--- config.mk ---
export PLATFORM = ihp-sg13g2
export DESIGN_NAME = flush_sequencer
export DESIGN_NICKNAME = d
export VERILOG_FILES = /design/src/rtl/flush_sequencer.sv
export SDC_FILE = /design/constraint.sdc
export NUM_CORES = 1
export LEC_CHECK = 0
export ABC_AREA = 0
export BUFFER_PORTS_ARGS = -buffer_cell sg13g2_buf_2
export CORE_MARGIN = 20
export CORE_UTILIZATION = 40
export DETAILED_ROUTE_END_ITERATION = 7
export PLACE_DENSITY = 0.74
export SLEW_MARGIN = 10
export SYNTH_ARGS = -nofsm -noshare
export SYNTH_HDL_FRONTEND = slang
export SYNTH_SLANG_ARGS = --single-unit
--- constraint.sdc ---
create_clock -name clk -period 1.9 [get_ports clk]
set_input_delay 0.19 -clock clk [delete_from_list [all_inputs] [get_ports clk]]
set_output_delay 0.19 -clock clk [all_outputs]
set_load 0.05 [all_outputs]
--- src/rtl/flush_sequencer.sv ---
// Control-hazard flush sequencer: turns a jump/branch flush request into a one-cycle
// PC redirect plus a train of pipeline-register clears, waiting out a busy instruction memory.
module flush_sequencer #(
    parameter int SQUASH_DEPTH = 2,
    parameter int CNT_W        = 16
) (
    input  logic             clk,
    input  logic             reset,
    input  logic             flush,
    input  logic [31:0]      target_pc,
    input  logic             imem_busy,
    input  logic             stall,
    output logic             pc_sel,
    output logic [31:0]      pc_redirect,
    output logic             ifid_clr,
    output logic             idex_clr,
    output logic             pc_hold,
    output logic             busy,
    output logic [CNT_W-1:0] flush_cnt,
    output logic [1:0]       dbg_state
);

    typedef enum logic [1:0] {
        IDLE     = 2'd0,
        WAIT_MEM = 2'd1,
        SQUASH   = 2'd2
    } state_t;

    localparam logic [2:0]       SQ_LOAD = 3'(SQUASH_DEPTH - 1);
    localparam logic [CNT_W-1:0] CNT_ONE = {{(CNT_W-1){1'b0}}, 1'b1};

    state_t      state;
    logic [2:0]  sq_cnt;
    logic [31:0] target_q;

    assign dbg_state = state;

    // Handshake: flush is a request with no ready back; it is accepted only when the
    // sequencer is IDLE and silently dropped otherwise (the requester is younger and squashed).
    always_ff @(posedge clk or posedge reset) begin
        if (reset) begin
            state       <= IDLE;
            sq_cnt      <= 3'd0;
            target_q    <= 32'h0;
            pc_sel      <= 1'b0;
            pc_redirect <= 32'h0;
            ifid_clr    <= 1'b0;
            idex_clr    <= 1'b0;
            pc_hold     <= 1'b0;
            busy        <= 1'b0;
            flush_cnt   <= '0;
        end else begin
            pc_sel <= 1'b0;
            case (state)
                IDLE: begin
                    if (flush) begin
                        target_q <= target_pc;
                        if (flush_cnt != '1) flush_cnt <= flush_cnt + CNT_ONE;
                        ifid_clr <= 1'b1;
                        idex_clr <= 1'b1;
                        busy     <= 1'b1;
                        if (!imem_busy) begin
                            state       <= SQUASH;
                            pc_sel      <= 1'b1;
                            pc_redirect <= target_pc;
                            pc_hold     <= 1'b0;
                            sq_cnt      <= SQ_LOAD;
                        end else begin
                            state   <= WAIT_MEM;
                            pc_hold <= 1'b1;
                        end
                    end else begin
                        // load-use bubble: hold fetch, kill only the ID/EX slot
                        ifid_clr <= 1'b0;
                        idex_clr <= stall;
                        pc_hold  <= stall;
                        busy     <= 1'b0;
                    end
                end
                WAIT_MEM: begin
                    if (!imem_busy) begin
                        state       <= SQUASH;
                        pc_sel      <= 1'b1;
                        pc_redirect <= target_q;
                        pc_hold     <= 1'b0;
                        sq_cnt      <= SQ_LOAD;
                    end
                end
                SQUASH: begin
                    // sq_cnt counts the clear cycles left after the current one
                    if (sq_cnt != 3'd0) begin
                        sq_cnt <= sq_cnt - 3'd1;
                    end else begin
                        state    <= IDLE;
                        ifid_clr <= 1'b0;
                        idex_clr <= 1'b0;
                        busy     <= 1'b0;
                    end
                end
                default: begin
                    state    <= IDLE;
                    ifid_clr <= 1'b0;
                    idex_clr <= 1'b0;
                    pc_hold  <= 1'b0;
                    busy     <= 1'b0;
                end
            endcase
        end
    end

endmodule

* Word-level counts from Yosys, hierarchy flattened
Cells that the tools add are included.
Word-level totals: register bits after elaboration 89, input bits 37, logic and storage cells 57
Operators by class: add/sub/neg operators 2, equal/unequal tests 8, muxes and demuxes 25, bitwise operators 2, reductions and logical operators 11
Operators with widths (number):
- 32-bit two-way mux | 3
- 32-bit case mux with 2 select lines | 1
- 16-bit by 1-bit adder with 16-bit output (second input constant) | 1
- 16-bit inequality test (second input constant) | 1
- 2-bit inequality test (second input constant) | 5
- 3-bit two-way mux | 3
- 1-bit case mux with 3 select lines | 3
- 3-bit case mux with 3 select lines | 1
- 3-bit AND reduction | 3
- 1-bit two-way mux | 8
- 2-bit two-way mux | 4
- 2-bit case mux with 3 select lines | 1
- 2-bit AND reduction | 3
- 3-bit nonzero test | 2
- 4-bit AND reduction | 1
- 3-bit by 1-bit subtractor with 3-bit output (second input constant) | 1
- 2-bit by 1-bit equality test with 1-bit output (second input constant) | 1
- 2-bit equality test (second input constant) | 1
- 2-bit zero test | 1
- 1-bit inverter | 2
- 1-bit case mux with 2 select lines | 1
- 2-bit nonzero test | 1

* Longest topological paths before layout
Gate-level depths: netlist (run 1).
depth in word-level cells 3, gate-level depth with buffers 6, gate-level depth less buffers 5

* Worst setup path before layout (run 1)
OpenSTA, ideal clock, no wires.
kind register to register, start point register state[1] (netlist: dbg_state[1]), end point register pc_redirect[10], library setup time 123 ps, data arrival time 1152 ps, data required time 1777 ps, setup slack 624 ps, stages on the path, launching flop included 6, clock period less this slack 1276 ps, cell sequence dfrbpq_1 > nand2b_1 > buf_1 > buf_1 > mux2_1 > mux2_1
Between the ends: word-level cells in the longest chain between the ends 3, elaborated cells between the ends (all ways) 8, classes of those cells 4 x eq/ne; 1 x mux; 3 x reduce/logical
Ends and longest elaborated chain:
- start: declaration | RTL line 32 | state_t state;
- start signal: assignment | RTL line 42 | state <= IDLE;
- start signal: assignment | RTL line 63 | state <= SQUASH;
- start signal: assignment | RTL line 69 | state <= WAIT_MEM;
- 2-bit by 1-bit equality test with 1-bit output / 2-bit zero test (equally long branches) | RTL line 54 | case (state)
- 2-bit inequality test (no source line) / 2-bit nonzero test (equally long branches)
- 4-bit AND reduction (no source line)
- end signal: assignment | RTL line 65 | pc_redirect <= target_pc;
- end signal: assignment | RTL line 84 | pc_redirect <= target_q;
- end: declaration | RTL line 14 | output logic [31:0] pc_redirect,
Several ways; a longest one is shown, not always the timed one. A chain may end at the register's enable or synchronous reset.

* Final worst setup path (run 1)
start point register state[0] (netlist: dbg_state[0]), end point register target_q[12]
Between the ends: word-level cells in the longest chain between the ends 2
Ends and longest elaborated chain:
- 2-bit zero test | RTL line 54
- 2-bit AND reduction (no source line)
- end signal: assignment | RTL line 57 | target_q <= target_pc;
- end: declaration | RTL line 34 | logic [31:0] target_q;
Every way passes these cells.

==> impl_metrics.csv, run 1 <==
group,metric,value,unit
status,status,"finished with violations",
status,violations,"max-fanout violations",
routing,vias_per_cell,5.90,
cts,cts_tree,"done",
routing,wire_per_inst,29.8,um
cells_and_area,final_common_cell,"mux2_1",
floorplanning,floorplan.core_area,17100,um2
min_path,min_to,"dbg_state[0]",
setup_path,path_class,"reg2reg",
timing,finalCriticalPeriod,1.32,ns
yosys,ys_types,25,
routing,first_pass_iters,4,
setup_path,r2r_slack,0.58,ns
min_path,hold_start,"imem_busy",
routing,wirelength_metal2,6.98,mm
cts,root_buffer,"buf_4",
pwr,p_leak,0.593,uW
yosys,avgSynthCellArea,24.6,um2
pwr,switching_share,28.2,%
cells_and_area,drive_gt1_share,27.1,%
setup_path,r2r-start,"dbg_state[0]",
setup_path,arrival,1.54,ns
floorplanning,initial_core_util,41.6,%
setup_path,worstPathMaxFanout,8,
cells_and_area,syn_to_final_growth,19.3,%
cts,hold_buffers,0,
yosys,synth_comb_area_leader,"multiplexers",
yosys,yosys-mux-area-fraction,25.5,%
cts,cts_made_buffers,17,
timing,fmax,758,MHz
setup_path,reg2reg_depth,5,
cells_and_area,final_cell_mix,"mux2_1 (100), buf_2 (93), dfrbpq_1 (89)",
timing,worst_pin_slew,0.360,ns
yosys,synthCells,289,
timing,final.setup_skew,0.00291,ns
routing,wl_metal3,5.48,mm
cells_and_area,finish.net_count,452,
cells_and_area,nFillCells,958,
pwr,p_sw,2040,uW
floorplanning,dieArea,30000,um2
yosys,netlist_area,7110,um2
timing,drv_slew,0,
pwr,seqPwrFrac,54.3,%
floorplanning,die_h,173,um
routing,metal4_length,50,um
yosys,synth_xor_xnor_area_share,1.23,%
pwr,clkPwrFrac,15.4,%
yosys,synth_compound_area_share,2.94,%
pwr,pwr_density_cell,853,nW/um2
yosys,ys_ff_latch,89,
placement,port_buffers,91,
routing,first_iter_violations,70,
timing,setup_viol,0,
routing,antenna_left,0,
cells_and_area,antennaDiodeCount,0,
global_route,grt-ovfl-total,0,
placement,place.gp.congestion,0.528,
pwr,intPower,5190,uW
global_route,grtUsageTotal,5.76,%
floorplanning,tap_cells,0,
min_path,hp-class,"in2reg",
pwr,total_power,7230,uW
routing,vias,2480,
yosys,ys_seq_area_share,61.4,%
routing,route.detailed.drc,0,
setup_path,critPathLaunchType,"flop",
setup_path,cp_data_required_time,2.12,ns
yosys,yosysWarnings,1,
global_route,grt_max_degree,17,
cts,ctsResizeCount,0,
global_route,antenna_found_initial,0,
setup_path,end_kind,"flop",
yosys,yosys.area_share.simple,6.84,%
timing,tns,0,ns
floorplanning,core.rowCount,34,
cts,cts_buffer_depth,2,
setup_path,r2r_end,"target_q[12]",
pwr,ir_drop,5620,uV
cts,clkLatencyLatePin,0.33,ns
cts,clkTransAtPathRegs,0.04,ns
cts,cts.sinks,89,
global_route,grt_pass1_wl,19.4,mm
min_path,holdPathStages,3,
run,maxCapViolCount,0,
timing,rsz0062_at_grt,"no",
cts,postCtsSetupBuffers,0,
timing,slew-limit-headroom,85.6,%
timing,period_share,69.5,%
routing,routed_wl,12.5,mm
cts,htreeDepth,4,
pwr,comb_power_share,30.3,%
yosys,syn_nets,326,
timing,fanout_violations,1,
timing,hold_viol_final,0,
floorplanning,io_pins,92,
placement,post-dp-hpwl,9.71,mm
floorplanning,die_w,173,um
global_route,grt_pass1_vias,2826,
## layout make-up
type                       count  area (um2)  share of cell area, %
multi-input combinational    180        2600                   30.6
sequential                    89        4360                   51.4
clock inverter                 7        38.1                  0.450
timing repair buffer         120        1050                   12.4
inverter                       7        41.7                  0.492
clock buffer                  17         392                   4.62
## through the flow
| step | hold slack [ns] | setup WS, ns | cell area [um2] | cells | utilization [%] |
|---|---|---|---|---|---|
| floorplan | 0.265 | 0.624 | 7110 | 289 | - |
| global placement | 0.276 | 0.631 | 8050 | 396 | 47.1 |
| detailed placement | 0.282 | 0.559 | 8050 | 396 | 47.1 |
| CTS | 0.0376 | 0.552 | 8480 | 420 | 49.6 |
| global route | 0.0221 | 0.452 | 8480 | 420 | 49.6 |
| finish | 0.0481 | 0.580 | 8480 | 420 | 49.6 |
## critical path: stages (launching register included)
cell      delay [ns]
dfrbpq_1        0.25
nor2_2          0.17
and2_1          0.25
buf_4           0.19
buf_2           0.16
mux2_1          0.19
## cell usage after synthesis
cell type | count | share of area, %
a22oi_1 | 1 | 0.15
inv_1 | 6 | 0.46
or3_1 | 1 | 0.18
o21ai_1 | 8 | 1.0
a21oi_1 | 11 | 1.4
inv_2 | 1 | 0.10
buf_2 | 8 | 1.0
mux2_1 | 100 | 26
xnor2_1 | 2 | 0.41
nor2_1 | 9 | 0.92
nor3_1 | 4 | 0.51
xor2_1 | 4 | 0.82
nand2b_1 | 4 | 0.51
and2_1 | 4 | 0.51
nor2b_1 | 2 | 0.26
nor4_1 | 3 | 0.46
and3_1 | 4 | 0.72
nand4_1 | 3 | 0.46
dfrbpq_1 | 89 | 61
nand2_1 | 9 | 0.92
and4_1 | 3 | 0.61
nor2_2 | 1 | 0.15
nand3_1 | 5 | 0.64
buf_1 | 5 | 0.51
a21o_1 | 2 | 0.36
## sequential cells by signal, indices dropped and copies added, names as in the netlist
register,cells
pc_redirect,32
pc_sel,1
dbg_state,2
busy,1
sq_cnt,3
idex_clr,1
target_q,32
pc_hold,1
flush_cnt,16
## worst max path at each step
stage | from | to | slack, ns | depth (start not counted)
floorplan | dbg_state[1] | pc_redirect[10] | 0.62 | 5
global placement | flush | target_q[20] | 0.63 | 6
detailed placement | dbg_state[0] | target_q[12] | 0.56 | 5
CTS | dbg_state[0] | target_q[12] | 0.55 | 5
global route | dbg_state[0] | target_q[12] | 0.45 | 5
finish | dbg_state[0] | target_q[12] | 0.58 | 5
## kinds of logic (layout without fill, tap and decap cells)
group | Yosys count | in the layout
AOI/OAI and AO/OA | 22 | 22
buffers and inverters | 20 | 151
xor gates and xnor gates | 6 | 6
and+or+nand+nor | 52 | 52
muxes | 100 | 100
DFF | 89 | 89
## power groups by stage
stage | clock network, uW | registers (uW) | logic, uW
after floorplan | 0 | 4620 | 912
after global placement | 0 | 3940 | 2190
after detailed placement | 0 | 3950 | 2230
after CTS | 1140 | 3940 | 2230
after global routing | 1210 | 3990 | 2340
final | 1110 | 3920 | 2190
## layer usage
| metal | track usage (%) | up-vias | share of wire, % |
|---|---|---|---|
| Metal3 | 9.44 | 14 | 44 |
| Metal1 | - | 1363 | - |
| Metal4 | 0 | 0 | 0.40 |
| Metal2 | 14.2 | 1103 | 56 |
| Metal5 | 0 | - | 0 |
No activity file was read; power rests on OpenSTA's default activity.
==> run 2, diff against run 1 <==
==> constraint.sdc (replaced) <==
create_clock -name clk -period 1.1 [get_ports clk]
set_input_delay 0.11 -clock clk [delete_from_list [all_inputs] [get_ports clk]]
set_output_delay 0.11 -clock clk [all_outputs]
set_load 0.05 [all_outputs]
==> run 2 against run 1 <==
The run still ends with max-fanout violations unresolved. Design area rose by 12%. Worst hold slack got worse by 0.017 ns. Routed wire length rose by 5.4%. Clock skew rose by 0.0052 ns. Via count rose by 11%. Global-route usage rose by 0.29 points.
==> impl_metrics.csv, run 2 (synthesized netlist as in run 1, its figures left out) <==
group,metric,value,unit
floorplanning,io_pins,92,
routing,first_pass_iters,4,
cells_and_area,nFillCells,866,
cts,cts.sinks,89,
timing,fmax,948,MHz
routing,metal4_length,42,um
timing,drv_slew,0,
global_route,grt_pass1_vias,3082,
run,maxCapViolCount,0,
routing,first_iter_violations,120,
floorplanning,tap_cells,0,
cells_and_area,final_common_cell,"mux2_1",
cells_and_area,final_cell_mix,"mux2_1 (100), buf_2 (97), dfrbpq_1 (75)",
cells_and_area,multi_input_area,2650,um2
cts,clkTransAtPathRegs,0.04,ns
cts,cts_made_buffers,17,
routing,route.detailed.drc,0,
cts,clkLatencyLatePin,0.34,ns
timing,holdWs,0.0312,ns
status,violations,"max-fanout violations",
floorplanning,core.rowCount,34,
timing,tns,0,ns
routing,wl_metal3,5.94,mm
cts,htreeDepth,4,
pwr,pwr_density_cell,1360,nW/um2
routing,vias_per_cell,5.65,
setup_path,arrival,1.27,ns
min_path,hp-class,"in2reg",
placement,place.gp.congestion,0.528,
cells_and_area,seq_area,4390,um2
timing,rsz0062_at_grt,"yes",
routing,wire_per_inst,27.1,um
routing,routed_wl,13.2,mm
floorplanning,initial_core_util,41.6,%
setup_path,end_kind,"flop",
routing,antenna_left,0,
cts,cts_tree,"done",
floorplanning,die_w,173,um
global_route,antenna_found_initial,0,
status,status,"finished with violations",
timing,slew-limit-headroom,88.0,%
cts,cts_buffer_depth,2,
setup_path,critPathLaunchType,"flop",
cells_and_area,antennaDiodeCount,0,
cells_and_area,finish.net_count,511,
setup_path,cp_data_required_time,1.31,ns
timing,final.setup_skew,0.00808,ns
timing,fanout_violations,1,
placement,post-dp-hpwl,10.0,mm
routing,wirelength_metal2,7.21,mm
pwr,p_leak,0.553,uW
cells_and_area,postLayoutCoreUtil,55.8,%
timing,hold_viol_final,0,
pwr,ir_drop,13500,uV
cells_and_area,syn_to_final_growth,34.2,%
timing,finalCriticalPeriod,1.06,ns
global_route,grtUsageTotal,6.05,%
placement,port_buffers,91,
floorplanning,dieArea,30000,um2
cells_and_area,drive_gt1_share,30.8,%
floorplanning,die_h,173,um
global_route,grt_max_degree,17,
timing,setup_viol,0,
cells_and_area,largestRegisters,"pc_redirect: 32 flops, target_q: 32 flops, flush_cnt: 16 flops",
setup_path,worstPathMaxFanout,5,
cts,root_buffer,"buf_4",
timing,worst_pin_slew,0.300,ns
global_route,grt-ovfl-total,0,
routing,vias,2753,
timing,period_share,95.9,%
global_route,grt_pass1_wl,20.6,mm
setup_path,path_class,"reg2reg",
routing,routed.top_layer,"Metal4",
floorplanning,floorplan.core_area,17100,um2
-- run 2: worst max-delay path, stage by stage, from the launching register on --
cell and delay (ns):
dfrbpq_2 0.21, and4_1 0.21, nand4_1 0.10, buf_2 0.14
nor4_2 0.15, xor2_1 0.12
-- run 2: final cells by class --
cell class | instances | share of cell area, %
Inverter | 7 | 0.476
Sequential cell | 89 | 46.0
Clock buffer | 25 | 4.72
Clock inverter | 7 | 0.400
Timing Repair Buffer | 179 | 20.7
Multi-Input combinational cell | 180 | 27.8
-- run 2: through the flow --
step,total power [uW],std cells,instance area [um2],setup WS (ns)
after floorplan,9590,289,7140,-0.00806
after global placement,10800,419,8400,0.0274
after detailed placement,10900,419,8400,0.00908
after CTS,13000,485,9470,-0.00100
after global routing,13500,487,9530,-0.0135
final,12900,487,9530,0.0448
-- run 2: power by group --
group | switching [uW] | total (uW) | internal [uW]
Combinational | 2270 | 4110 | 1830
Clock | 839 | 2040 | 1200
Sequential | 490 | 6780 | 6290
-- run 2: path summary, 6_finish.rpt --
| kind | start | end | slack [ns] | cells past startpoint |
|---|---|---|---|---|
| hold reg to reg | idex_clr | idex_clr | 0.28 | 2 |
| hold / removal | flush | dbg_state[0] | 0.03 | 3 |
| setup reg to reg | flush_cnt[2] | flush_cnt[12] | 0.04 | 5 |
| max in group asynchronous | reset | pc_redirect[23] | 0.63 | 4 |
| setup / recovery | flush_cnt[2] | flush_cnt[12] | 0.04 | 5 |
| min in group asynchronous | reset | target_q[11] | 0.09 | 2 |
-- run 2: timing repair --
action	4_1_cts	5_1_grt
hold endpoints to repair	34	0
setup buffers	0	2
setup endpoints to repair	1	51
gates resized for setup	2	9
hold buffers	34	0
pin swaps	0	4
-- run 2: routing by layer --
layer	up-vias	GRT usage, %
Metal5	-	0
Metal4	0	0
Metal3	17	9.77
Metal2	1246	15.0
Metal1	1490	-
==> run 3, diff against run 2 <==
--- a/config.mk
+++ b/config.mk
@@ -7,6 +7,8 @@
 export LEC_CHECK = 0
 export ABC_AREA = 0
 export BUFFER_PORTS_ARGS = -buffer_cell sg13g2_buf_2
+export CAP_MARGIN = 10
+export CORE_ASPECT_RATIO = 2
 export CORE_MARGIN = 20
 export CORE_UTILIZATION = 40
 export DETAILED_ROUTE_END_ITERATION = 7
==> run 3 against run 2 <==
The flow still finishes with violations (max-fanout violations). Combinational power rose by 1%. Die area is 2.2% higher. Register-to-register slack about the same. Worst hold slack got worse by 0.019 ns. Maximum frequency decreased by 0.94%. Sequential power hardly changed. Largest cell class unchanged. Largest power group unchanged.
==> impl_metrics.csv, run 3 (synthesized netlist as in run 1, its figures left out) <==
group,metric,value,unit
status,status,"finished with violations",
status,violations,"max-fanout violations",
timing,tns,0,ns
pwr,switching_share,27.0,%
pwr,clkPwrFrac,23.3,%
cts,htreeDepth,4,
floorplanning,initial_core_util,40.8,%
cells_and_area,finish.net_count,489,
setup_path,worstPathMaxFanout,5,
floorplanning,dieArea,30700,um2
floorplanning,io_pins,92,
floorplanning,core.rowCount,49,
cts,cts.sinks,89,
setup_path,end_kind,"flop",
floorplanning,die_w,134,um
cells_and_area,final_cell_mix,"mux2_1 (100), buf_2 (100), dfrbpq_1 (75)",
floorplanning,floorplan.core_area,17400,um2
routing,metal4_length,69,um
pwr,comb_power_share,29.1,%
timing,slew-limit-headroom,88.1,%
cts,cts_buffer_depth,2,
timing,drv_slew,0,
setup_path,critPathLaunchType,"flop",
setup_path,path_class,"reg2reg",
cts,clkTransAtPathRegs,0.03,ns
routing,route.detailed.drc,0,
timing,worst_pin_slew,0.298,ns
routing,vias_per_cell,5.96,
placement,post-dp-hpwl,10.9,mm
global_route,grt_pass1_vias,3005,
routing,wl_metal3,5.75,mm
timing,fin_ws,0.0349,ns
routing,first_pass_iters,4,
run,maxCapViolCount,0,
routing,first_iter_violations,88,
cells_and_area,nFillCells,916,
cells_and_area,largestRegisters,"pc_redirect: 32 flops, target_q: 32 flops, flush_cnt: 16 flops",
routing,routed_wl,14.1,mm
setup_path,cp_data_required_time,1.26,ns
timing,rsz0062_at_grt,"yes",
timing,fmax,939,MHz
cells_and_area,multi_input_area,2640,um2
placement,port_buffers,91,
cells_and_area,syn_to_final_growth,33.8,%
pwr,ir_drop,10600,uV
timing,fanout_violations,1,
pwr,seqPwrFrac,47.6,%
min_path,hp-class,"in2reg",
pwr,pwr_density_cell,1500,nW/um2
cells_and_area,antennaDiodeCount,0,
setup_path,arrival,1.23,ns
placement,place.gp.congestion,0.511,
cts,cts_tree,"done",
routing,wire_per_inst,30.3,um
cells_and_area,drive_gt1_share,32.5,%
pwr,p_sw,3860,uW
placement,pre_cts_slack,0.0212,ns
routing,vias,2771,
global_route,antenna_found_initial,0,
timing,setup_viol,0,
floorplanning,tap_cells,0,
pwr,intPower,10400,uW
cts,clkLatencyLatePin,0.30,ns
cts,root_buffer,"buf_8",
global_route,grtUsageTotal,6.49,%
global_route,grt_max_degree,17,
pwr,p_leak,0.575,uW
floorplanning,die_h,228,um
cts,cts_made_buffers,17,
routing,wirelength_metal2,8.26,mm
routing,antenna_left,0,
global_route,grt_pass1_wl,21.3,mm
timing,finalCriticalPeriod,1.07,ns
cells_and_area,seq_area,4390,um2
timing,hold_viol_final,0,
timing,period_share,96.8,%
timing,final.setup_skew,0.00375,ns
global_route,grt-ovfl-total,0,
[run 3: per-stage QoR]
step | util [%] | cell area, um2 | total power (uW) | hold WS [ns] | std cells
2_1_floorplan | - | 7140 | 9590 | 0.212 | 289
3_3_place_gp | 48.0 | 8370 | 10800 | 0.276 | 415
3_5_place_dp | 48.0 | 8370 | 11000 | 0.280 | 415
4_1_cts | 53.3 | 9280 | 14300 | 0.000518 | 451
5_1_grt | 54.6 | 9510 | 14900 | 0.000427 | 465
6_report | 54.6 | 9510 | 14300 | 0.0125 | 465
[run 3: final cells by class]
class,count,share of cell area [%]
Sequential cell,89,46.1
Multi-Input combinational cell,180,27.8
Inverter,7,0.477
Clock buffer,25,8.49
Timing Repair Buffer,157,16.7
Clock inverter,7,0.401
[run 3: timing repair]
item,in CTS,in global routing
setup buffers,0,8
resized for setup,0,13
endpoints found under the hold margin,4,6
hold buffers,4,6
endpoints found under the setup margin,0,31
[run 3: worst max-delay path, stage by stage, from the launching register on]
cell,delay [ns]
dfrbpq_2,0.20
and4_1,0.19
nand4_1,0.11
buf_2,0.13
nor4_2,0.16
xor2_1,0.15
[run 3: final timing paths]
| kind | endpoint | start | slack (ns) | cells past startpoint |
|---|---|---|---|---|
| worst max-delay path | flush_cnt[11] | flush_cnt[2] | 0.03 | 5 |
| worst min-delay path | target_q[14] | target_pc[14] | 0.01 | 2 |
| worst max register to register | flush_cnt[11] | flush_cnt[2] | 0.03 | 5 |
| worst min register to register | idex_clr | idex_clr | 0.29 | 2 |
| max in group asynchronous | pc_redirect[3] | reset | 0.63 | 4 |
| min in group asynchronous | pc_redirect[29] | reset | 0.10 | 2 |
[run 3: power groups by stage]
stage	combinational, uW	sequential, uW	clock (uW)
2_1_floorplan	1580	8010	0
3_5_place_dp	4110	6850	0
5_1_grt	4430	6910	3520
6_report	4150	6790	3330
4_1_cts	4140	6820	3360
3_3_place_gp	4050	6790	0
[run 3: routing by layer]
| layer | share of wire [%] | track usage (%) | up-vias |
|---|---|---|---|
| Metal2 | 59 | 17.9 | 1287 |
| Metal1 | - | - | 1453 |
| Metal4 | 0.49 | 0 | 2 |
| Metal5 | 0.021 | 0 | - |
| Metal3 | 41 | 9.11 | 29 |
